This design was run with a modified .lib file in place of the original IHP SG13G2 PDK's. Gate delays, capacitances and power were changed (see the excerpt below), so these are not the results of the original IHP SG13G2. The PDK's .lef, .gds and wire RC files are unchanged.

### src/rtl/pe_local_store_agu.sv
// Local-store address generator for one PE: after a single start it walks a 2-D
// kernel window and emits paired kernel/neuron addresses under valid/stall control.
module pe_local_store_agu #(
  parameter int depth = 2,
  parameter int A     = 7,
  parameter int D     = 1 << depth
) (
  input  logic         CLK,
  input  logic         RST,
  input  logic         cfgWrite,
  input  logic [2:0]   cfgSel,
  input  logic [A-1:0] cfgData,
  input  logic         start,
  input  logic         mode,
  input  logic         stall,
  output logic         addrValid,
  output logic [A-1:0] kernelAddress,
  output logic [A-1:0] neuronAddress,
  output logic         lastCol,
  output logic         lastRow,
  output logic         busy,
  output logic         done
);

  localparam logic [A-1:0] FIELD_MASK = A'(D - 1);
  localparam logic [A-1:0] ONE        = A'(1);

  typedef enum logic [1:0] {IDLE, RUN, DONE} state_t;

  state_t             state, next_state;
  logic [A-1:0]       r, c;
  logic               mode_r;
  logic [A-1:0]       k_step, n_step, k_rows, k_cols;
  logic [depth-1:0]   tr, tc, k_row_ofst, k_col_ofst, n_row_ofst, n_col_ofst;
  logic               col_end, row_end;

  // Offset and stride fields are zero-extended into the address width.
  function automatic logic [A-1:0] ext(input logic [depth-1:0] v);
    return A'(v) & FIELD_MASK;
  endfunction

  assign col_end = (c == k_cols - ONE);
  assign row_end = (r == k_rows - ONE);

  always_ff @(posedge CLK) begin
    if (RST) state <= IDLE;
    else     state <= next_state;
  end

  always_comb begin
    next_state = state;
    case (state)
      IDLE:    if (start) next_state = (k_rows != '0 && k_cols != '0) ? RUN : DONE;
      RUN:     if (!stall && col_end && row_end) next_state = DONE;
      DONE:    next_state = IDLE;
      default: next_state = IDLE;
    endcase
  end

  always_comb begin
    addrValid = (state == RUN);
    done      = (state == DONE);
    busy      = (state != IDLE);
    lastCol   = addrValid && col_end;
    lastRow   = addrValid && row_end;
  end

  // Loop counters: column is the inner loop, row the outer.
  always_ff @(posedge CLK) begin
    if (RST) begin
      r      <= '0;
      c      <= '0;
      mode_r <= 1'b0;
    end else if (state == IDLE && start) begin
      r      <= '0;
      c      <= '0;
      mode_r <= mode;
    end else if (state == RUN && !stall) begin
      if (!col_end) begin
        c <= c + ONE;
      end else if (!row_end) begin
        c <= '0;
        r <= r + ONE;
      end
    end
  end

  always_ff @(posedge CLK) begin
    if (RST) begin
      k_step     <= '0;
      n_step     <= '0;
      k_rows     <= '0;
      k_cols     <= '0;
      tr         <= '0;
      tc         <= '0;
      k_row_ofst <= '0;
      k_col_ofst <= '0;
      n_row_ofst <= '0;
      n_col_ofst <= '0;
    end else if (cfgWrite && state == IDLE) begin
      case (cfgSel)
        3'd0: k_step <= cfgData;
        3'd1: n_step <= cfgData;
        3'd2: k_rows <= cfgData;
        3'd3: k_cols <= cfgData;
        3'd4: begin
          tr <= cfgData[depth-1:0];
          tc <= cfgData[2*depth-1:depth];
        end
        3'd5: begin
          k_col_ofst <= cfgData[depth-1:0];
          k_row_ofst <= cfgData[2*depth-1:depth];
        end
        3'd6: begin
          n_col_ofst <= cfgData[depth-1:0];
          n_row_ofst <= cfgData[2*depth-1:depth];
        end
        default: ;
      endcase
    end
  end

  // Address stage: pure combinational function of counters and config, wraps mod 2^A.
  always_comb begin
    if (mode_r) begin
      kernelAddress = ext(k_row_ofst) * k_step + ext(k_col_ofst) + r * k_cols + c;
      neuronAddress = ext(n_row_ofst) * n_step + ext(n_col_ofst);
    end else begin
      kernelAddress = (ext(k_row_ofst) + r * ext(tr)) * k_step + ext(k_col_ofst) + c * ext(tc);
      neuronAddress = (ext(n_row_ofst) + r) * n_step + ext(n_col_ofst) + c;
    end
  end

endmodule

### config.mk
export PLATFORM = ihp-sg13g2
export DESIGN_NAME = pe_local_store_agu
export DESIGN_NICKNAME = d
export VERILOG_FILES = /design/src/rtl/pe_local_store_agu.sv
export SDC_FILE = /design/constraint.sdc
export NUM_CORES = 1
export LEC_CHECK = 0
export BUFFER_PORTS_ARGS = -buffer_cell sg13g2_buf_2
export CAP_MARGIN = 5
export CORE_ASPECT_RATIO = 0.8
export CORE_UTILIZATION = 60
export DETAILED_ROUTE_END_ITERATION = 7
export LIB_FILES = /design/modified/sg13g2_stdcell_typ_1p20V_25C.lib
export PLACE_DENSITY = 0.78
export SLEW_MARGIN = 0
export SYNTH_ARGS = -nofsm -noshare
export SYNTH_HDL_FRONTEND = slang
export SYNTH_SLANG_ARGS = --single-unit
### constraint.sdc
create_clock -name CLK -period 1.62 [get_ports CLK]
set_input_delay 0.081 -clock CLK [delete_from_list [all_inputs] [get_ports CLK]]
set_output_delay 0.081 -clock CLK [all_outputs]
set_load 0.02 [all_outputs]
### ihp-sg13g2_excerpts/config.mk
# Excerpt of ihp-sg13g2/config.mk
# A value set with ?= is a default, which the design's own settings replace.
export DONT_USE_CELLS += \
sg13g2_lgcp_1 \
sg13g2_sighold \
sg13g2_slgcp_1 \
sg13g2_dfrbp_2
export MIN_ROUTING_LAYER    ?= Metal2
export MAX_ROUTING_LAYER    ?= Metal5
### ihp-sg13g2_excerpts/tech.lef
# Excerpt of ihp-sg13g2/lef/sg13g2_tech.lef
LAYER Metal2
  TYPE ROUTING ;
  DIRECTION VERTICAL ;
  PITCH 0.48 ;
  WIDTH 0.20 ;
END Metal2
LAYER Metal3
  TYPE ROUTING ;
  DIRECTION HORIZONTAL ;
  PITCH 0.42 ;
  WIDTH 0.20 ;
END Metal3
LAYER Metal4
  TYPE ROUTING ;
  DIRECTION VERTICAL ;
  PITCH 0.48 ;
  WIDTH 0.20 ;
END Metal4
LAYER Metal5
  TYPE ROUTING ;
  DIRECTION HORIZONTAL ;
  PITCH 0.42 ;
  WIDTH 0.20 ;
END Metal5
# Excerpt of ihp-sg13g2/lef/sg13g2_stdcell.lef
SITE CoreSite
  CLASS CORE ;
  SIZE 0.48 BY 3.78 ;
END CoreSite
### ihp-sg13g2_excerpts/setRC.tcl
# Excerpt of ihp-sg13g2/setRC.tcl
# Resistance in kohm and capacitance in pF, per um of wire. Final timing uses extracted values instead.
set_layer_rc -layer Metal2 -resistance 2.53519E-03 -capacitance 1.69121E-04
set_layer_rc -layer Metal3 -resistance 1.54329E-03 -capacitance 1.82832E-04
set_layer_rc -layer Metal4 -resistance 6.31424E-04 -capacitance 1.66454E-04
set_layer_rc -layer Metal5 -resistance 6.84051E-04 -capacitance 8.57431E-05
set_wire_rc -signal -resistance 2.07259E-03 -capacitance 1.73072E-04
set_wire_rc -clock -resistance 2.48603E-03 -capacitance 1.44812E-04
### ihp-sg13g2_excerpts/modified/cells.lib
/* Modified .lib (not the original IHP SG13G2 values) */
/* Excerpt of the modified library that the flow read. It holds, for a selection of cell families,
   the type with the most total area after synthesis (run 1). It also covers part of the worst setup
   path after synthesis (run 1). Delay tables are given for some arcs of that path, cut to the rows
   and columns near its slews and loads. Of an arc's conditions, only those that set its delay on
   the path are kept. The other tables are samples, cut to their first index points. Other cells,
   attributes and tables are omitted. */
/* /design/modified/sg13g2_stdcell_typ_1p20V_25C.lib (modified) */
library (sg13g2_stdcell_typ_1p20V_25C) {
  delay_model : table_lookup;
  capacitive_load_unit (1,pf);
  leakage_power_unit : "1pW";
  time_unit : "1ns";
  voltage_unit : "1V";
  nom_voltage : 1.2;
  power_lut_template (POWER_7x7ds1) {
    variable_1 : input_transition_time;
    variable_2 : total_output_net_capacitance;
  }
  lu_table_template (TIMING_DELAY_7x7ds1) {
    variable_1 : input_net_transition;
    variable_2 : total_output_net_capacitance;
  }
  power_lut_template (passive_POWER_7x1ds1) {
    variable_1 : input_transition_time;
  }
  cell (sg13g2_a21oi_1) {
    area : 9.072;
    cell_leakage_power : 78.9891;
    pin (Y) {
      direction : "output";
      function : "!((A1*A2)+B1)";
      timing () {
        related_pin : "A1";
        timing_sense : negative_unate;
        timing_type : combinational;
        cell_rise (TIMING_DELAY_7x7ds1) {
          index_1 ("0.0186, 0.0966");
          index_2 ("0.001, 0.0234");
          values ( \
            "0.0267388, 0.101861", \
            "0.0414092, 0.120362" \
          );
        }
      }
    }
    pin (A1) {
      direction : "input";
      capacitance : 0.00283308;
    }
    pin (A2) {
      direction : "input";
      capacitance : 0.00286652;
    }
    pin (B1) {
      direction : "input";
      capacitance : 0.00270559;
    }
  }
  cell (sg13g2_and2_1) {
    area : 9.072;
    cell_leakage_power : 90.8226;
    pin (X) {
      direction : "output";
      function : "(A*B)";
      timing () {
        related_pin : "A";
        timing_sense : positive_unate;
        timing_type : combinational;
        cell_rise (TIMING_DELAY_7x7ds1) {
          index_1 ("0.0186, 0.0966");
          index_2 ("0.001, 0.0234, 0.039");
          values ( \
            "0.0338117, 0.0688918, 0.0911804", \
            "0.0502285, 0.085805, 0.108055" \
          );
        }
      }
    }
    pin (A) {
      direction : "input";
      capacitance : 0.0031782;
    }
    pin (B) {
      direction : "input";
      capacitance : 0.00317015;
    }
  }
  cell (sg13g2_buf_1) {
    area : 7.2576;
    cell_leakage_power : 112.523;
    pin (X) {
      direction : "output";
      function : "A";
      timing () {
        related_pin : "A";
        timing_sense : positive_unate;
        timing_type : combinational;
        cell_fall (TIMING_DELAY_7x7ds1) {
          index_1 ("0.0186, 0.0966, 0.174");
          index_2 ("0.001, 0.0234, 0.039");
          values ( \
            "0.0469015, 0.096023, 0.127069", \
            "0.0760784, 0.126501, 0.157606", \
            "0.0938247, 0.145483, 0.176685" \
          );
        }
      }
    }
    pin (A) {
      direction : "input";
      capacitance : 0.00203705;
    }
  }
  cell (sg13g2_dfrbpq_1) {
    area : 48.9888;
    cell_leakage_power : 602.409;
    pin (Q) {
      direction : "output";
      function : "IQ";
      timing () {
        related_pin : "CLK";
        timing_sense : non_unate;
        timing_type : rising_edge;
        cell_rise (TIMING_DELAY_7x7ds1) {
          index_1 ("0.0186, 0.0966, 0.174");
          index_2 ("0.001, 0.0234");
          values ( \
            "0.0875347, 0.124071", \
            "0.108574, 0.145433", \
            "0.122949, 0.15974" \
          );
        }
      }
    }
    pin (CLK) {
      direction : "input";
      capacitance : 0.0034344;
      internal_power () {
        rise_power (passive_POWER_7x1ds1) {
          index_1 ("0.0186, 0.0966");
          values ( \
            "0.0127038, 0.0122596" \
          );
        }
      }
    }
    pin (D) {
      direction : "input";
      capacitance : 0.00176033;
    }
    pin (RESET_B) {
      direction : "input";
      capacitance : 0.00630746;
    }
    ff (IQ,IQN) {
      clear : "RESET_B'";
      clocked_on : "CLK";
      next_state : "D";
    }
  }
  cell (sg13g2_inv_1) {
    area : 5.4432;
    cell_leakage_power : 78.754;
    pin (Y) {
      direction : "output";
      function : "!(A)";
      timing () {
        related_pin : "A";
        timing_sense : negative_unate;
        timing_type : combinational;
        cell_rise (TIMING_DELAY_7x7ds1) {
          index_1 ("0.0186, 0.0966, 0.174");
          index_2 ("0.001, 0.0234, 0.039");
          values ( \
            "0.0164518, 0.0679175, 0.10251", \
            "0.0318667, 0.101903, 0.137874", \
            "0.0395674, 0.128824, 0.16899" \
          );
        }
      }
    }
    pin (A) {
      direction : "input";
      capacitance : 0.00312552;
    }
  }
  cell (sg13g2_mux2_1) {
    area : 18.144;
    cell_leakage_power : 248.802;
    pin (X) {
      direction : "output";
      function : "(!S*A0)+(S*A1)";
      timing () {
        related_pin : "A1";
        timing_sense : positive_unate;
        timing_type : combinational;
        cell_rise (TIMING_DELAY_7x7ds1) {
          index_1 ("0.0186, 0.0966, 0.174");
          index_2 ("0.001, 0.0234");
          values ( \
            "0.0577022, 0.114802", \
            "0.0833664, 0.141742", \
            "0.100574, 0.16092" \
          );
        }
      }
    }
    pin (A0) {
      direction : "input";
      capacitance : 0.00339227;
    }
    pin (A1) {
      direction : "input";
      capacitance : 0.00351922;
    }
    pin (S) {
      direction : "input";
      capacitance : 0.00616138;
    }
  }
  cell (sg13g2_nand2_1) {
    area : 7.2576;
    cell_leakage_power : 80.4331;
    pin (Y) {
      direction : "output";
      function : "!(A*B)";
      internal_power () {
        related_pin : "B";
        rise_power (POWER_7x7ds1) {
          index_1 ("0.0186, 0.0966");
          index_2 ("0.001, 0.0234");
          values ( \
            "0.00201406, 0.00216639", \
            "0.00185655, 0.00202584" \
          );
        }
      }
    }
    pin (A) {
      direction : "input";
      capacitance : 0.0024819;
    }
    pin (B) {
      direction : "input";
      capacitance : 0.00256118;
    }
  }
  cell (sg13g2_nand4_1) {
    area : 10.8864;
    pin (Y) {
      direction : "output";
      function : "!(A*B*C*D)";
      timing () {
        related_pin : "D";
        timing_sense : negative_unate;
        timing_type : combinational;
        cell_fall (TIMING_DELAY_7x7ds1) {
          index_1 ("0.0186, 0.0966");
          index_2 ("0.001, 0.0234");
          values ( \
            "0.0497738, 0.156534", \
            "0.0652764, 0.173991" \
          );
        }
      }
    }
    pin (A) {
      direction : "input";
      capacitance : 0.00246909;
    }
    pin (B) {
      direction : "input";
      capacitance : 0.00258889;
    }
    pin (C) {
      direction : "input";
      capacitance : 0.002605;
    }
    pin (D) {
      direction : "input";
      capacitance : 0.00257943;
    }
  }
  cell (sg13g2_nor2_1) {
    area : 7.2576;
    cell_leakage_power : 63.0219;
    pin (Y) {
      direction : "output";
      function : "!(A+B)";
    }
    pin (A) {
      direction : "input";
      capacitance : 0.00270621;
    }
    pin (B) {
      direction : "input";
      capacitance : 0.00259796;
    }
  }
  cell (sg13g2_nor3_1) {
    area : 9.072;
    pin (Y) {
      direction : "output";
      function : "!(A+B+C)";
      timing () {
        related_pin : "A";
        timing_sense : negative_unate;
        timing_type : combinational;
        cell_rise (TIMING_DELAY_7x7ds1) {
          index_1 ("0.0186, 0.0966");
          index_2 ("0.001, 0.0234");
          values ( \
            "0.0468276, 0.168117", \
            "0.0624274, 0.18482" \
          );
        }
      }
    }
    pin (A) {
      direction : "input";
      capacitance : 0.00267977;
    }
    pin (B) {
      direction : "input";
      capacitance : 0.00268981;
    }
    pin (C) {
      direction : "input";
      capacitance : 0.0025799;
    }
  }
  cell (sg13g2_o21ai_1) {
    area : 9.072;
    cell_leakage_power : 83.5824;
    pin (Y) {
      direction : "output";
      function : "!((A1+A2)*B1)";
      timing () {
        related_pin : "A1";
        timing_sense : negative_unate;
        timing_type : combinational;
        cell_rise (TIMING_DELAY_7x7ds1) {
          index_1 ("0.0186, 0.0966");
          index_2 ("0.001, 0.0234, 0.039");
          values ( \
            "0.0360944, 0.120759, 0.178731", \
            "0.0514881, 0.138257, 0.196383" \
          );
        }
      }
    }
    pin (A1) {
      direction : "input";
      capacitance : 0.00279839;
    }
    pin (A2) {
      direction : "input";
      capacitance : 0.0027727;
    }
    pin (B1) {
      direction : "input";
      capacitance : 0.00266399;
    }
  }
  cell (sg13g2_or2_1) {
    area : 9.072;
    cell_leakage_power : 145.917;
    pin (X) {
      direction : "output";
      function : "(A+B)";
      timing () {
        related_pin : "A";
        timing_sense : positive_unate;
        timing_type : combinational;
        cell_rise (TIMING_DELAY_7x7ds1) {
          index_1 ("0.0186, 0.0966");
          index_2 ("0.001, 0.0234, 0.039");
          values ( \
            "0.032129, 0.0697344, 0.0944912", \
            "0.0533123, 0.091216, 0.116003" \
          );
        }
      }
    }
    pin (A) {
      direction : "input";
      capacitance : 0.00237;
    }
    pin (B) {
      direction : "input";
      capacitance : 0.00220524;
    }
  }
  cell (sg13g2_tiehi) {
    area : 7.2576;
    cell_leakage_power : 42.9689;
    pin (L_HI) {
      direction : "output";
      function : "1";
    }
  }
  cell (sg13g2_xnor2_1) {
    area : 14.5152;
    cell_leakage_power : 128.546;
    pin (Y) {
      direction : "output";
      function : "!(A^B)";
      internal_power () {
        related_pin : "B";
        rise_power (POWER_7x7ds1) {
          index_1 ("0.0186, 0.0966, 0.174");
          index_2 ("0.001, 0.0234");
          values ( \
            "0.00851149, 0.00847611", \
            "0.00815069, 0.00831938", \
            "0.00815666, 0.00833429" \
          );
        }
      }
    }
    pin (A) {
      direction : "input";
      capacitance : 0.00618397;
    }
    pin (B) {
      direction : "input";
      capacitance : 0.00559714;
    }
  }
  cell (sg13g2_xor2_1) {
    area : 14.5152;
    pin (X) {
      direction : "output";
      function : "(A^B)";
      timing () {
        related_pin : "A";
        timing_sense : positive_unate;
        timing_type : combinational;
        when : "!B";
        cell_rise (TIMING_DELAY_7x7ds1) {
          index_1 ("0.0186, 0.0966, 0.174");
          index_2 ("0.001, 0.0234");
          values ( \
            "0.0510031, 0.146004", \
            "0.0771784, 0.171699", \
            "0.0948645, 0.188936" \
          );
        }
      }
    }
    pin (A) {
      direction : "input";
      capacitance : 0.0063198;
    }
    pin (B) {
      direction : "input";
      capacitance : 0.00564917;
    }
  }
}
# results with the modified .lib
-- The excerpt's cells in the synthesized netlist (run 1)
- cells by type (library cell ; count ; area of all instances (µm²)):
    dfrbpq_1 ; 57 ; 2792.4
    xnor2_1 ; 160 ; 2322.4
    nand2_1 ; 207 ; 1502.3
    o21ai_1 ; 110 ; 997.9
    xor2_1 ; 50 ; 725.8
    a21oi_1 ; 76 ; 689.5
    nor2_1 ; 94 ; 682.2
    buf_1 ; 89 ; 645.9
    mux2_1 ; 27 ; 489.9
    and2_1 ; 39 ; 353.8
    nor3_1 ; 33 ; 299.4
    inv_1 ; 44 ; 239.5
    or2_1 ; 25 ; 226.8
    nand4_1 ; 18 ; 196.0
    tiehi ; 1 ; 7.3
    types not in the excerpt (21) ; 257 ; 2934.1
    all cells ; 1287 ; 15105.1

-- Slew, load and delay along the worst setup path after synthesis (run 1)
Ideal clock, no wire load.
- path type: reg2out
- clock arrival at the launching flip-flop: 0.0000 ns
- arc by arc (library cell ; arc ; edge in and out ; input slew (ns) ; fanout ; output load (pF) ; arc delay (ns) ; arrival at the output (ns)):
    dfrbpq_1 ; CLK->Q ; rise->rise ; 0.0000 ; 1 ; 0.0156 ; 0.1063 ; 0.1063
    buf_16 ; A->X ; rise->rise ; 0.0410 ; 4 ; 0.0284 ; 0.0643 ; 0.1706
    xor2_1 ; A->X ; rise->rise ; 0.0197 ; 2 ; 0.0084 ; 0.0826 ; 0.2532
    xnor2_1 ; B->Y ; rise->rise ; 0.0687 ; 2 ; 0.0059 ; 0.0735 ; 0.3267
    nand4_1 ; D->Y ; rise->fall ; 0.0606 ; 1 ; 0.0020 ; 0.0630 ; 0.3896
    buf_1 ; A->X ; fall->fall ; 0.0386 ; 4 ; 0.0140 ; 0.0830 ; 0.4727
    a21oi_1 ; A1->Y ; fall->rise ; 0.0468 ; 1 ; 0.0030 ; 0.0387 ; 0.5114
    a22oi_1 ; A2->Y ; rise->fall ; 0.0302 ; 1 ; 0.0056 ; 0.0413 ; 0.5527
    xor2_1 ; B->X ; fall->rise ; 0.0345 ; 3 ; 0.0116 ; 0.0847 ; 0.6374
    xnor2_1 ; A->Y ; rise->rise ; 0.0880 ; 5 ; 0.0167 ; 0.1236 ; 0.7610
    xnor2_1 ; A->Y ; rise->rise ; 0.1191 ; 1 ; 0.0062 ; 0.0896 ; 0.8506
    xnor2_1 ; A->Y ; rise->rise ; 0.0635 ; 1 ; 0.0056 ; 0.0745 ; 0.9250
    xnor2_1 ; B->Y ; rise->rise ; 0.0588 ; 4 ; 0.0146 ; 0.1032 ; 1.0282
    a21oi_1 ; A1->Y ; rise->fall ; 0.1082 ; 1 ; 0.0027 ; 0.0455 ; 1.0737
    nor3_1 ; A->Y ; fall->rise ; 0.0298 ; 1 ; 0.0062 ; 0.0774 ; 1.1511
    xnor2_1 ; A->Y ; rise->rise ; 0.0712 ; 1 ; 0.0062 ; 0.0780 ; 1.2290
    xnor2_1 ; A->Y ; rise->rise ; 0.0615 ; 1 ; 0.0036 ; 0.0695 ; 1.2985
    mux2_1 ; A1->X ; rise->rise ; 0.0456 ; 1 ; 0.0200 ; 0.1154 ; 1.4139
- arrival: 1.4139 ns
- required time: 1.5390 ns
- setup slack: 0.1251 ns

# results with the modified .lib
==> results of run 1 <==
## path summary, 6_finish.rpt
path             start          endpoint  slack (ns)  cells after the start
min          cfgSel[2]         k_cols[6]        0.02                      4
max reg2reg       r[5]          state[0]        0.12                     11
max               r[0]  kernelAddress[6]       -0.25                     17
min reg2reg  k_cols[6]         k_cols[6]        0.18                      2
## stage by stage
step	TNS [ns]	setup slack, ns	hold WS (ns)
2_1_floorplan	0	0.125	0.138
3_3_place_gp	-0.00818	-0.00818	0.176
3_5_place_dp	-0.0358	-0.0277	0.180
4_1_cts	-1.11	-0.214	0.000111
5_1_grt	-2.23	-0.389	0.0112
6_report	-1.19	-0.248	0.0220
## flip-flops by register name (all words and copies together) (netlist names), 7 cells and up
register	count
c	7
k_cols	7
k_rows	7
k_step	7
n_step	7
r	7
## cell families (layout without fill, tap and decap cells)
logic type                Yosys count  count (layout)  synth area share (%)
AOI/OAI and AO/OA                 265             265                  17.5
xor gates and xnor gates          210             210                  20.2
buffers and inverters             159             316                  9.25
DFF                                57              57                  18.5
muxes                              27              27                  3.24
other                               1              57                0.0480
and+or+nand+nor                   568             568                  31.3
## cell usage after synthesis, types with 7 or more instances
| master | instances | share of area (%) |
|---|---|---|
| a21o_1 | 19 | 1.6 |
| a21oi_1 | 76 | 4.6 |
| a221oi_1 | 17 | 1.6 |
| a22oi_1 | 41 | 2.9 |
| and2_1 | 39 | 2.3 |
| buf_1 | 89 | 4.3 |
| buf_2 | 9 | 0.54 |
| buf_4 | 7 | 0.67 |
| dfrbpq_1 | 57 | 18 |
| inv_1 | 44 | 1.6 |
| mux2_1 | 27 | 3.2 |
| nand2_1 | 207 | 9.9 |
| nand2b_1 | 43 | 2.6 |
| nand3_1 | 39 | 2.3 |
| nand4_1 | 18 | 1.3 |
| nor2_1 | 94 | 4.5 |
| nor2b_1 | 45 | 2.7 |
| nor3_1 | 33 | 2.0 |
| o21ai_1 | 110 | 6.6 |
| or2_1 | 25 | 1.5 |
| xnor2_1 | 160 | 15 |
| xor2_1 | 50 | 4.8 |
## report_power, final
group | internal (mW) | switching, mW | total, mW
registers | 2.23 | 0.0234 | 2.25
clock network | 2.16 | 0.587 | 2.74
logic | 0.151 | 0.152 | 0.303
total | 4.54 | 0.762 | 5.30
## metal layers
layer | vias up | track usage [%]
Metal1 | 4661 | -
Metal2 | 4048 | 28.1
Metal3 | 360 | 20.4
Metal4 | 9 | 0.380
Metal5 | - | 0
## worst max-delay path, stage by stage (launching register included)
cell	delay, ns
dfrbpq_2	0.12
buf_8	0.07
nand2_2	0.04
xnor2_1	0.13
buf_1	0.10
nand2_1	0.05
a21oi_1	0.05
a22oi_1	0.05
xor2_1	0.10
xnor2_1	0.11
xnor2_1	0.08
xnor2_1	0.07
xnor2_1	0.12
xor2_1	0.13
nand3_1	0.07
xnor2_1	0.08
mux2_1	0.11
buf_8	0.07
## area by class of cell
cell class	count	area share, %
Multi-Input combinational cell	1070	62.6
Sequential cell	57	16.0
Timing Repair Buffer	247	12.8
Clock buffer	24	4.85
Tie cell	57	2.36
Inverter	45	1.44
## what timing repair did
| item | CTS | global route |
|---|---|---|
| resized for setup | 34 | 16 |
| pin swaps | 30 | 21 |
| hold endpoints to repair | 6 | 0 |
| hold buffers | 9 | 0 |
| gates cloned | 0 | 0 |
| endpoints found under the setup margin | 8 | 10 |
| setup buffers | 29 | 19 |
==> results.txt, run 1 <==
Status = finished with violations
Failing checks = fanout limit, setup timing
RSZ-0062 raised after global routing = yes
Antenna viol nets, final = 0
Vias per cell = 6.05
DR iter-0 viols = 625
Well tap count = 0
CP Data Required Time = 1.54 ns
Placement Cell Area = 0.0160 mm²
CTS max path bufs = 2
Routed wl Metal4 = 2160 µm
Peak supply drop = 7.63 mV
Commonest non-fill, non-tap cells in the layout = nand2_1 (200), buf_1 (166), xnor2_1 (160)
Share of cells above drive strength 1 = 8.53%
IO Count = 35
Leakage power total = 442 nW
Ant. Diodes = 0
Initial core utilization = 61.0%
Max-fanout violation count = 1
Via count = 9078
Clk slew on worst S/H paths = 0.02 ns
Clock Sinks = 57
Drt first pass iters = 5
Final period utilization = 115%
Sequential element share of the synthesized area = 18.5%
Tmin final = 1.87 ns
GRT overflow = 0
Slew Viols, Final = 0
Predominant post-synthesis flop cell = dfrbpq_1
First-pass GRT wire length = 53800 µm
Final net count = 1511
CTS root buf = buf_8
GP Congestion = 0.535
Worst Skew = 0.00850 ns
Mapped Area = 0.0151 mm²
Power Density = 302 mW/mm²
Filler cells = 1285
Metal3 wire length = 15700 µm
CTS H-tree lvls = 4
Design Area, Final = 0.0175 mm²
DP HPWL = 26000 µm
Metal2 WL = 16000 µm
DRT Wirelength = 33900 µm
Final core occ = 70.8%
Max-capacitance violation count = 0
WP data arrival = 1.79 ns
Setup ws final = -0.248 ns
Startpoint type of the worst setup path = register
Final Hold Viols = 0
Core Rows = 37
Largest net degree at the start of global routing = 17
Top Metal Used = Metal5
Tot Pwr = 5.30 mW
# setup viols final = 8
Syn Area/Cell = 11.7 µm²
Commonest non-fill, non-tap cell in the layout = nand2_1
Die Y-Extent = 177 µm
Wire length per cell = 22.6 µm
Number of remaining DRC errors = 0
Fin cells = 1500
Worst-skew pair later-pin latency = 0.24 ns
CTS buffer count = 17
Initial antenna violation count = 0
Worst slew pin tran = 0.354 ns
Die W = 212 µm
Multi-input gate area = 0.0110 mm²
Buffers on Ports = 34
Syn Inst Count = 1287
Yosys reg bits = 57
CP endpoint kind = output pin
Core Area = 0.0248 mm²
Synthesis-to-layout area growth = 16.1%
Die ar. = 0.0376 mm²
Worst slew margin = 85.9%
CTS tree = done
HP Class = primary input to register
DP Cell Count = 1422
Critical path type = register to output pin
Yosys warns = 1
Register area = 0.00280 mm²
Distinct cells, synth = 36
Crit-path max FO = 6
Fmax = 0.535 GHz
Number of global-route vias before repair = 8765
GRT Total Usage = 12.0%
(Power assumes the default switching activity.)
==> run 2, diff against run 1 <==
--- a/config.mk
+++ b/config.mk
@@ -7,7 +7,7 @@
 export LEC_CHECK = 0
 export BUFFER_PORTS_ARGS = -buffer_cell sg13g2_buf_2
 export CAP_MARGIN = 5
-export CORE_ASPECT_RATIO = 0.8
+export CORE_ASPECT_RATIO = 1.4
 export CORE_UTILIZATION = 60
 export DETAILED_ROUTE_END_ITERATION = 7
 export LIB_FILES = /design/modified/sg13g2_stdcell_typ_1p20V_25C.lib
# results with the modified .lib
==> run 2 against run 1 <==
Against the previous run:
- the flow still finishes with violations (fanout limit, setup timing)
- non-clock buffer count up 25
- count of clock-buffer cells in the layout unchanged
- clock power about the same
- final cell count up 1.7%
- critical path depth unchanged
- power about the same
- flip-flop and latch count unchanged
- first-iteration DRC count down 3.2%
- register-to-register slack better by 0.02 ns
==> results.txt, run 2 (synthesized netlist as in run 1, its figures left out) <==
Gate power share = 6.0% (was 5.7%)
Setup ws final = -0.237 ns (was -0.248 ns)
Slew Viols, Final = 0 (unchanged)
Worst slew margin = 85.7% (was 85.9%)
Wire length per cell = 22.3 µm (was 22.6 µm)
Vias per cell = 6.16 (was 6.05)
Setup TNS = -1.36 ns (was -1.19 ns)
Ant. Diodes = 0 (unchanged)
Buffers on Ports = 34 (unchanged)
DRT Wirelength = 34000 µm (was 33900 µm)
Tot Pwr = 5.30 mW (about the same)
Antenna viol nets, final = 0 (unchanged)
Status = finished with violations (unchanged)
Leakage power total = 435 nW (was 442 nW)
Die ar. = 0.0377 mm² (was 0.0376 mm²)
Clock network fraction of total power = 51.5% (was 51.8%)
Crit-path slowest cell = dfrbpq_2 (was xnor2_1)
Number of global-route vias before repair = 8427 (was 8765)
GP Congestion = 0.537 (was 0.535)
Core Rows = 49 (was 37)
Critical path type = register to output pin (unchanged)
Fmax = 0.539 GHz (was 0.535 GHz)
Clock Sinks = 57 (unchanged)
Commonest non-fill, non-tap cells in the layout = nand2_1 (200), buf_1 (178), xnor2_1 (160) (was nand2_1 (200), buf_1 (166), xnor2_1 (160))
Share of cells above drive strength 1 = 9.70% (was 8.53%)
Max-fanout violation count = 1 (unchanged)
Core Area = 0.0247 mm² (was 0.0248 mm²)
Via count = 9387 (was 9078)
Clk slew on worst S/H paths = 0.02 ns (about the same)
CTS tree = done (unchanged)
Failing checks = fanout limit, setup timing (unchanged)
CP Data Required Time = 1.54 ns (about the same)
CP endpoint kind = output pin (unchanged)
Startpoint type of the worst setup path = register (unchanged)
Power Density = 296 mW/mm² (was 302 mW/mm²)
Filler cells = 1231 (was 1285)
Final net count = 1536 (was 1511)
Synthesis-to-layout area growth = 18.4% (was 16.1%)
Well tap count = 0 (unchanged)
WP data arrival = 1.78 ns (was 1.79 ns)
RSZ-0062 raised after global routing = yes (unchanged)
Metal3 wire length = 12800 µm (was 15700 µm)
Tmin final = 1.86 ns (was 1.87 ns)
DP HPWL = 25700 µm (was 26000 µm)
Worst path max stage delay = 0.13 ns (about the same)
Worst-skew pair later-pin latency = 0.24 ns (about the same)
CTS max path bufs = 2 (unchanged)
Commonest non-fill, non-tap cell in the layout = nand2_1 (unchanged)
Die Y-Extent = 223 µm (was 177 µm)
Initial core utilization = 61.1% (was 61.0%)
Metal2 WL = 18200 µm (was 16000 µm)
Largest net degree at the start of global routing = 17 (unchanged)
First-pass GRT wire length = 52900 µm (was 53800 µm)
CTS buffer count = 17 (unchanged)
Cell breakdown of the critical path = buf_8 -> buf_8 -> xor2_1 -> xnor2_1 -> buf_2 -> buf_1 -> nand2_2 -> xnor2_1 -> xnor2_1 -> xnor2_1 -> xor2_1 -> buf_1 -> a21oi_2 -> xnor2_1 -> xnor2_1 -> o21ai_1 -> buf_2 (was buf_8 -> nand2_2 -> xnor2_1 -> buf_1 -> nand2_1 -> a21oi_1 -> a22oi_1 -> xor2_1 -> xnor2_1 -> xnor2_1 -> xnor2_1 -> xnor2_1 -> xor2_1 -> nand3_1 -> xnor2_1 -> mux2_1 -> buf_8)
Most frequent cell on the critical path = xnor2_1 (unchanged)
Peak supply drop = 5.64 mV (was 7.63 mV)
Drt first pass iters = 5 (unchanged)
Worst Skew = 0.00500 ns (was 0.00850 ns)
Sequential share of power = 42.5% (about the same)
GRT Total Usage = 12.1% (was 12.0%)
Max-capacitance violation count = 0 (unchanged)
Die W = 169 µm (was 212 µm)
Routed wl Metal4 = 2960 µm (was 2160 µm)
# setup viols final = 8 (unchanged)
Cell Int Power = 4.55 mW (was 4.54 mW)
Switching part of the total power = 14.3% (was 14.4%)
Sw Pwr = 757 µW (was 762 µW)
DR iter-0 viols = 605 (was 625)
HP Class = primary input to register (unchanged)
Crit-path max FO = 8 (was 6)
IO Count = 35 (unchanged)
Worst slew pin tran = 0.358 ns (was 0.354 ns)
CTS H-tree lvls = 4 (unchanged)
GRT overflow = 0 (unchanged)
CTS root buf = buf_8 (unchanged)
Final Hold Viols = 0 (unchanged)
Number of remaining DRC errors = 0 (unchanged)
Final core occ = 72.4% (was 70.8%)
Final period utilization = 115% (about the same)
Initial antenna violation count = 0 (unchanged)
## run 2: critical path, delay by kind of cell (launching register included)
kind / cells / cell delay [ns]
flip-flops: 1 / 0.13
buffers and inverters: 6 / 0.51
AND/OR/NAND/NOR: 1 / 0.04
AO/OA/AOI/OAI: 2 / 0.10
XOR/XNOR: 8 / 0.74
## run 2: worst paths after layout
| kind | slack, ns | end | cells past startpoint | from |
|---|---|---|---|---|
| min | 0.02 | k_cols[2] | 3 | cfgData[2] |
| max | -0.24 | neuronAddress[5] | 17 | r[1] |
| max reg2reg | 0.14 | state[0] | 14 | k_cols[0] |
| min reg2reg | 0.19 | k_cols[6] | 2 | k_cols[6] |
## run 2: per-layer routing
layer / share of wire [%] / track usage, % / vias up
Metal1: - / - / 4712
Metal2: 54 / 33.1 / 4189
Metal3: 38 / 16.4 / 478
Metal4: 8.7 / 0.904 / 8
Metal5: 0.14 / 0 / -
## run 2: cell type report
class	instances	area [µm²]	share of cell area [%]
clock buffers	24	851	4.76
inverters	45	249	1.39
multi-input cells	1070	11000	61.6
flip-flops and latches	57	2810	15.7
tie cells	57	414	2.31
repair buffers	272	2560	14.3
## run 2: repair_timing
| action | CTS | global route |
|---|---|---|
| pin swaps | 42 | 60 |
| gates resized for setup | 41 | 23 |
| hold endpoints to repair | 7 | 1 |
| hold buffers | 10 | 1 |
| setup buffers | 38 | 27 |
| endpoints found under the setup margin | 8 | 11 |
## run 2: through the flow
step	cell area, µm²	setup slack (ns)	hold WS [ns]	instances
2_1_floorplan	15500	0.125	0.138	1343
3_3_place_gp	16100	-0.00848	0.174	1430
3_5_place_dp	16100	-0.0258	0.181	1430
4_1_cts	17600	-0.181	0.00339	1502
5_1_grt	17900	-0.369	0.00795	1525
6_report	17900	-0.237	0.0237	1525
## run 2: power groups by stage
stage               Combinational, mW  Sequential [mW]  Clock [mW]
finish                          0.318             2.25        2.73
detailed placement              0.271             2.27           0
global placement                0.267             2.26           0
CTS                             0.299             2.25        2.74
global route                    0.342             2.25        2.81
floorplan                       0.213             2.25           0
==> run 3, diff against run 2 <==
--- a/config.mk
+++ b/config.mk
@@ -10,8 +10,9 @@
 export CORE_ASPECT_RATIO = 1.4
 export CORE_UTILIZATION = 60
 export DETAILED_ROUTE_END_ITERATION = 7
+export HOLD_SLACK_MARGIN = 0.1
 export LIB_FILES = /design/modified/sg13g2_stdcell_typ_1p20V_25C.lib
-export PLACE_DENSITY = 0.78
+export PLACE_DENSITY_LB_ADDON = 0.05
 export SLEW_MARGIN = 0
 export SYNTH_ARGS = -nofsm -noshare
 export SYNTH_HDL_FRONTEND = slang
# results with the modified .lib
==> run 3 against run 2 <==
Against the previous run:
- the run still ends with fanout limit, setup timing unresolved
- via count decreased by 3.5%
- hold slack improved by 0.17 ns
- flip-flop and latch count unchanged
- count of clock-buffer cells in the layout unchanged
- final cell count increased by 1.3%
- combinational power increased by 7.9%
- register-to-register slack got worse by 0.02 ns
==> results.txt, run 3 (synthesized netlist as in run 1, its figures left out) <==
Status = finished with violations (unchanged)
Failing checks = fanout limit, setup timing (unchanged)
Crit-path slowest cell = dfrbpq_2 (unchanged)
GRT overflow = 0 (unchanged)
Worst slew margin = 85.0% (was 85.7%)
First-pass GRT wire length = 52800 µm (was 52900 µm)
IO Count = 35 (unchanged)
Worst-skew pair later-pin latency = 0.25 ns (was 0.24 ns)
FF-to-FF End = state[1] (was state[0])
Via count = 9055 (was 9387)
HP Class = register to register (was primary input to register)
Drt first pass iters = 5 (unchanged)
DP HPWL = 25600 µm (was 25700 µm)
Number of global-route vias before repair = 8417 (was 8427)
Routed wl Metal4 = 2320 µm (was 2960 µm)
Cell Int Power = 4.57 mW (was 4.55 mW)
CTS H-tree lvls = 4 (unchanged)
Wire length per cell = 21.8 µm (was 22.3 µm)
Crit-path max FO = 8 (unchanged)
WP buf/inv = 5 (was 6)
Tmin final = 1.83 ns (was 1.86 ns)
Most frequent cell on the critical path = xnor2_1 (unchanged)
Final period utilization = 113% (was 115%)
Fin cells = 1545 (was 1525)
Core Area = 0.0247 mm² (unchanged)
DP Cell Count = 1440 (was 1430)
Sequential share of power = 42.2% (was 42.5%)
Final net count = 1556 (was 1536)
Well tap count = 0 (unchanged)
Slew Viols, Final = 0 (unchanged)
Core Rows = 49 (unchanged)
Die Y-Extent = 223 µm (unchanged)
Crit path max-delay family = compound AO/OA/AOI/OAI gates (was XOR/XNOR gates)
Design Area, Final = 0.0182 mm² (was 0.0179 mm²)
Fmax = 0.545 GHz (was 0.539 GHz)
Largest net degree at the start of global routing = 17 (unchanged)
Placement Cell Area = 0.0161 mm² (about the same)
Share of cells above drive strength 1 = 9.00% (was 9.70%)
Cell breakdown of the critical path = buf_8 -> nand2_1 -> a21o_1 -> a221oi_1 -> a21oi_2 -> xnor2_1 -> buf_1 -> a21oi_1 -> o21ai_1 -> buf_1 -> buf_1 -> a21oi_1 -> nor4_1 -> xnor2_1 -> xnor2_1 -> xnor2_1 -> mux2_1 -> buf_8 (was buf_8 -> buf_8 -> xor2_1 -> xnor2_1 -> buf_2 -> buf_1 -> nand2_2 -> xnor2_1 -> xnor2_1 -> xnor2_1 -> xor2_1 -> buf_1 -> a21oi_2 -> xnor2_1 -> xnor2_1 -> o21ai_1 -> buf_2)
Die ar. = 0.0377 mm² (unchanged)
CTS buffer count = 17 (unchanged)
Metal3 wire length = 13000 µm (was 12800 µm)
CTS root buf = buf_8 (unchanged)
Synthesis-to-layout area growth = 20.3% (was 18.4%)
Clk slew on worst S/H paths = 0.02 ns (about the same)
Filler cells = 1275 (was 1231)
Power Density = 294 mW/mm² (was 296 mW/mm²)
Commonest non-fill, non-tap cells in the layout = nand2_1 (201), buf_1 (179), xnor2_1 (160) (was nand2_1 (200), buf_1 (178), xnor2_1 (160))
GP Congestion = 0.544 (was 0.537)
Worst hold slack = 0.191 ns (was 0.0237 ns)
Final Hold Viols = 0 (unchanged)
Setup ws final = -0.214 ns (was -0.237 ns)
CP endpoint kind = output pin (unchanged)
Clock Sinks = 57 (unchanged)
Reg-to-Reg Start = k_cols[0] (unchanged)
Buffers on Ports = 34 (unchanged)
Initial antenna violation count = 0 (unchanged)
Peak supply drop = 5.97 mV (was 5.64 mV)
CP Data Required Time = 1.54 ns (about the same)
Gate power share = 6.4% (was 6.0%)
Antenna viol nets, final = 0 (unchanged)
Initial core utilization = 61.1% (unchanged)
Worst Skew = 0.00562 ns (was 0.00500 ns)
Switching part of the total power = 14.4% (was 14.3%)
Commonest non-fill, non-tap cell in the layout = nand2_1 (unchanged)
Die W = 169 µm (unchanged)
Critical path depth = 18 (was 17)
Sw Pwr = 766 µW (was 757 µW)
Max-fanout violation count = 1 (unchanged)
Crit path to = kernelAddress[6] (was neuronAddress[5])
DR iter-0 viols = 561 (was 605)
Final core occ = 73.6% (was 72.4%)
Crit path from = tr[1] (was r[1])
# setup viols final = 7 (was 8)
Worst path max stage delay = 0.14 ns (was 0.13 ns)
Number of remaining DRC errors = 0 (unchanged)
Critical path type = register to output pin (unchanged)
Reg2Reg Setup Slack = 0.12 ns (was 0.14 ns)
Vias per cell = 5.86 (was 6.16)
Register area = 0.00281 mm² (unchanged)
Setup TNS = -0.980 ns (was -1.36 ns)
Max-capacitance violation count = 0 (unchanged)
Metal2 WL = 18300 µm (was 18200 µm)
RSZ-0062 raised after global routing = yes (unchanged)
Startpoint type of the worst setup path = register (unchanged)
WP data arrival = 1.75 ns (was 1.78 ns)
DRT Wirelength = 33600 µm (was 34000 µm)
Ant. Diodes = 0 (unchanged)
Clock network fraction of total power = 51.4% (was 51.5%)
Leakage power total = 416 nW (was 435 nW)
Worst r2r path cells = 13 (was 14)
Multi-input gate area = 0.0110 mm² (about the same)
CTS tree = done (unchanged)
CTS max path bufs = 2 (unchanged)
Worst slew pin tran = 0.376 ns (was 0.358 ns)
GRT Total Usage = 12.1% (about the same)
run 3: worst min path at each step:
| stage | start | to | slack [ns] | cells past startpoint |
|---|---|---|---|---|
| 6_report | k_col_ofst[1] | k_col_ofst[1] | 0.19 | 2 |
| 3_3_place_gp | k_cols[6] | k_cols[6] | 0.18 | 2 |
| 3_5_place_dp | k_cols[6] | k_cols[6] | 0.18 | 2 |
| 4_1_cts | k_col_ofst[1] | k_col_ofst[1] | 0.19 | 2 |
| 2_1_floorplan | cfgData[4] | k_cols[4] | 0.14 | 2 |
| 5_1_grt | k_col_ofst[1] | k_col_ofst[1] | 0.20 | 2 |
run 3: power groups by stage:
stage	Sequential (mW)	Clock, mW	Combinational (mW)
4_1_cts	2.25	2.75	0.330
3_3_place_gp	2.27	0	0.270
2_1_floorplan	2.25	0	0.213
5_1_grt	2.25	2.82	0.368
3_5_place_dp	2.27	0	0.273
6_report	2.25	2.74	0.343
run 3: stage by stage:
step / worst slack [ns] / power [mW]
floorplan: 0.125 / 2.46
global placement: 0.0111 / 2.54
detailed placement: 0.00947 / 2.54
CTS: -0.179 / 5.33
global route: -0.348 / 5.44
finish: -0.214 / 5.34
run 3: what timing repair did:
item / in CTS / in global routing
pin swaps: 53 / 42
hold endpoints to repair: 38 / 0
hold buffers: 34 / 0
resized for setup: 31 / 25
setup endpoints to repair: 8 / 9
setup buffers: 33 / 14
run 3: final cells by class:
type	instances	area share, %
Sequential cell	57	15.4
Inverter	45	1.42
Timing Repair Buffer	292	15.8
Clock buffer	24	4.68
Multi-Input combinational cell	1070	60.4
Tie cell	57	2.28
run 3: routing by layer:
layer / up-vias / part of all wire, % / GRT usage, %
Metal5: - / 0 / 0
Metal4: 0 / 6.9 / 0.635
Metal3: 360 / 39 / 16.5
Metal2: 3951 / 55 / 33.5
Metal1: 4744 / - / -
run 3: worst reg2reg max path, stage delays in order, from the launching register on:
cell and delay [ns]:
dfrbpq_1 0.13, buf_2 0.12, buf_1 0.09, or2_1 0.07, nor3_1 0.09, nand2b_1 0.09, nand2_1 0.03, nand3b_1 0.05
o21ai_1 0.05, nand4_1 0.17, nand2b_1 0.10, o21ai_1 0.08, and2_1 0.05, dlygate4sd3_1 0.31
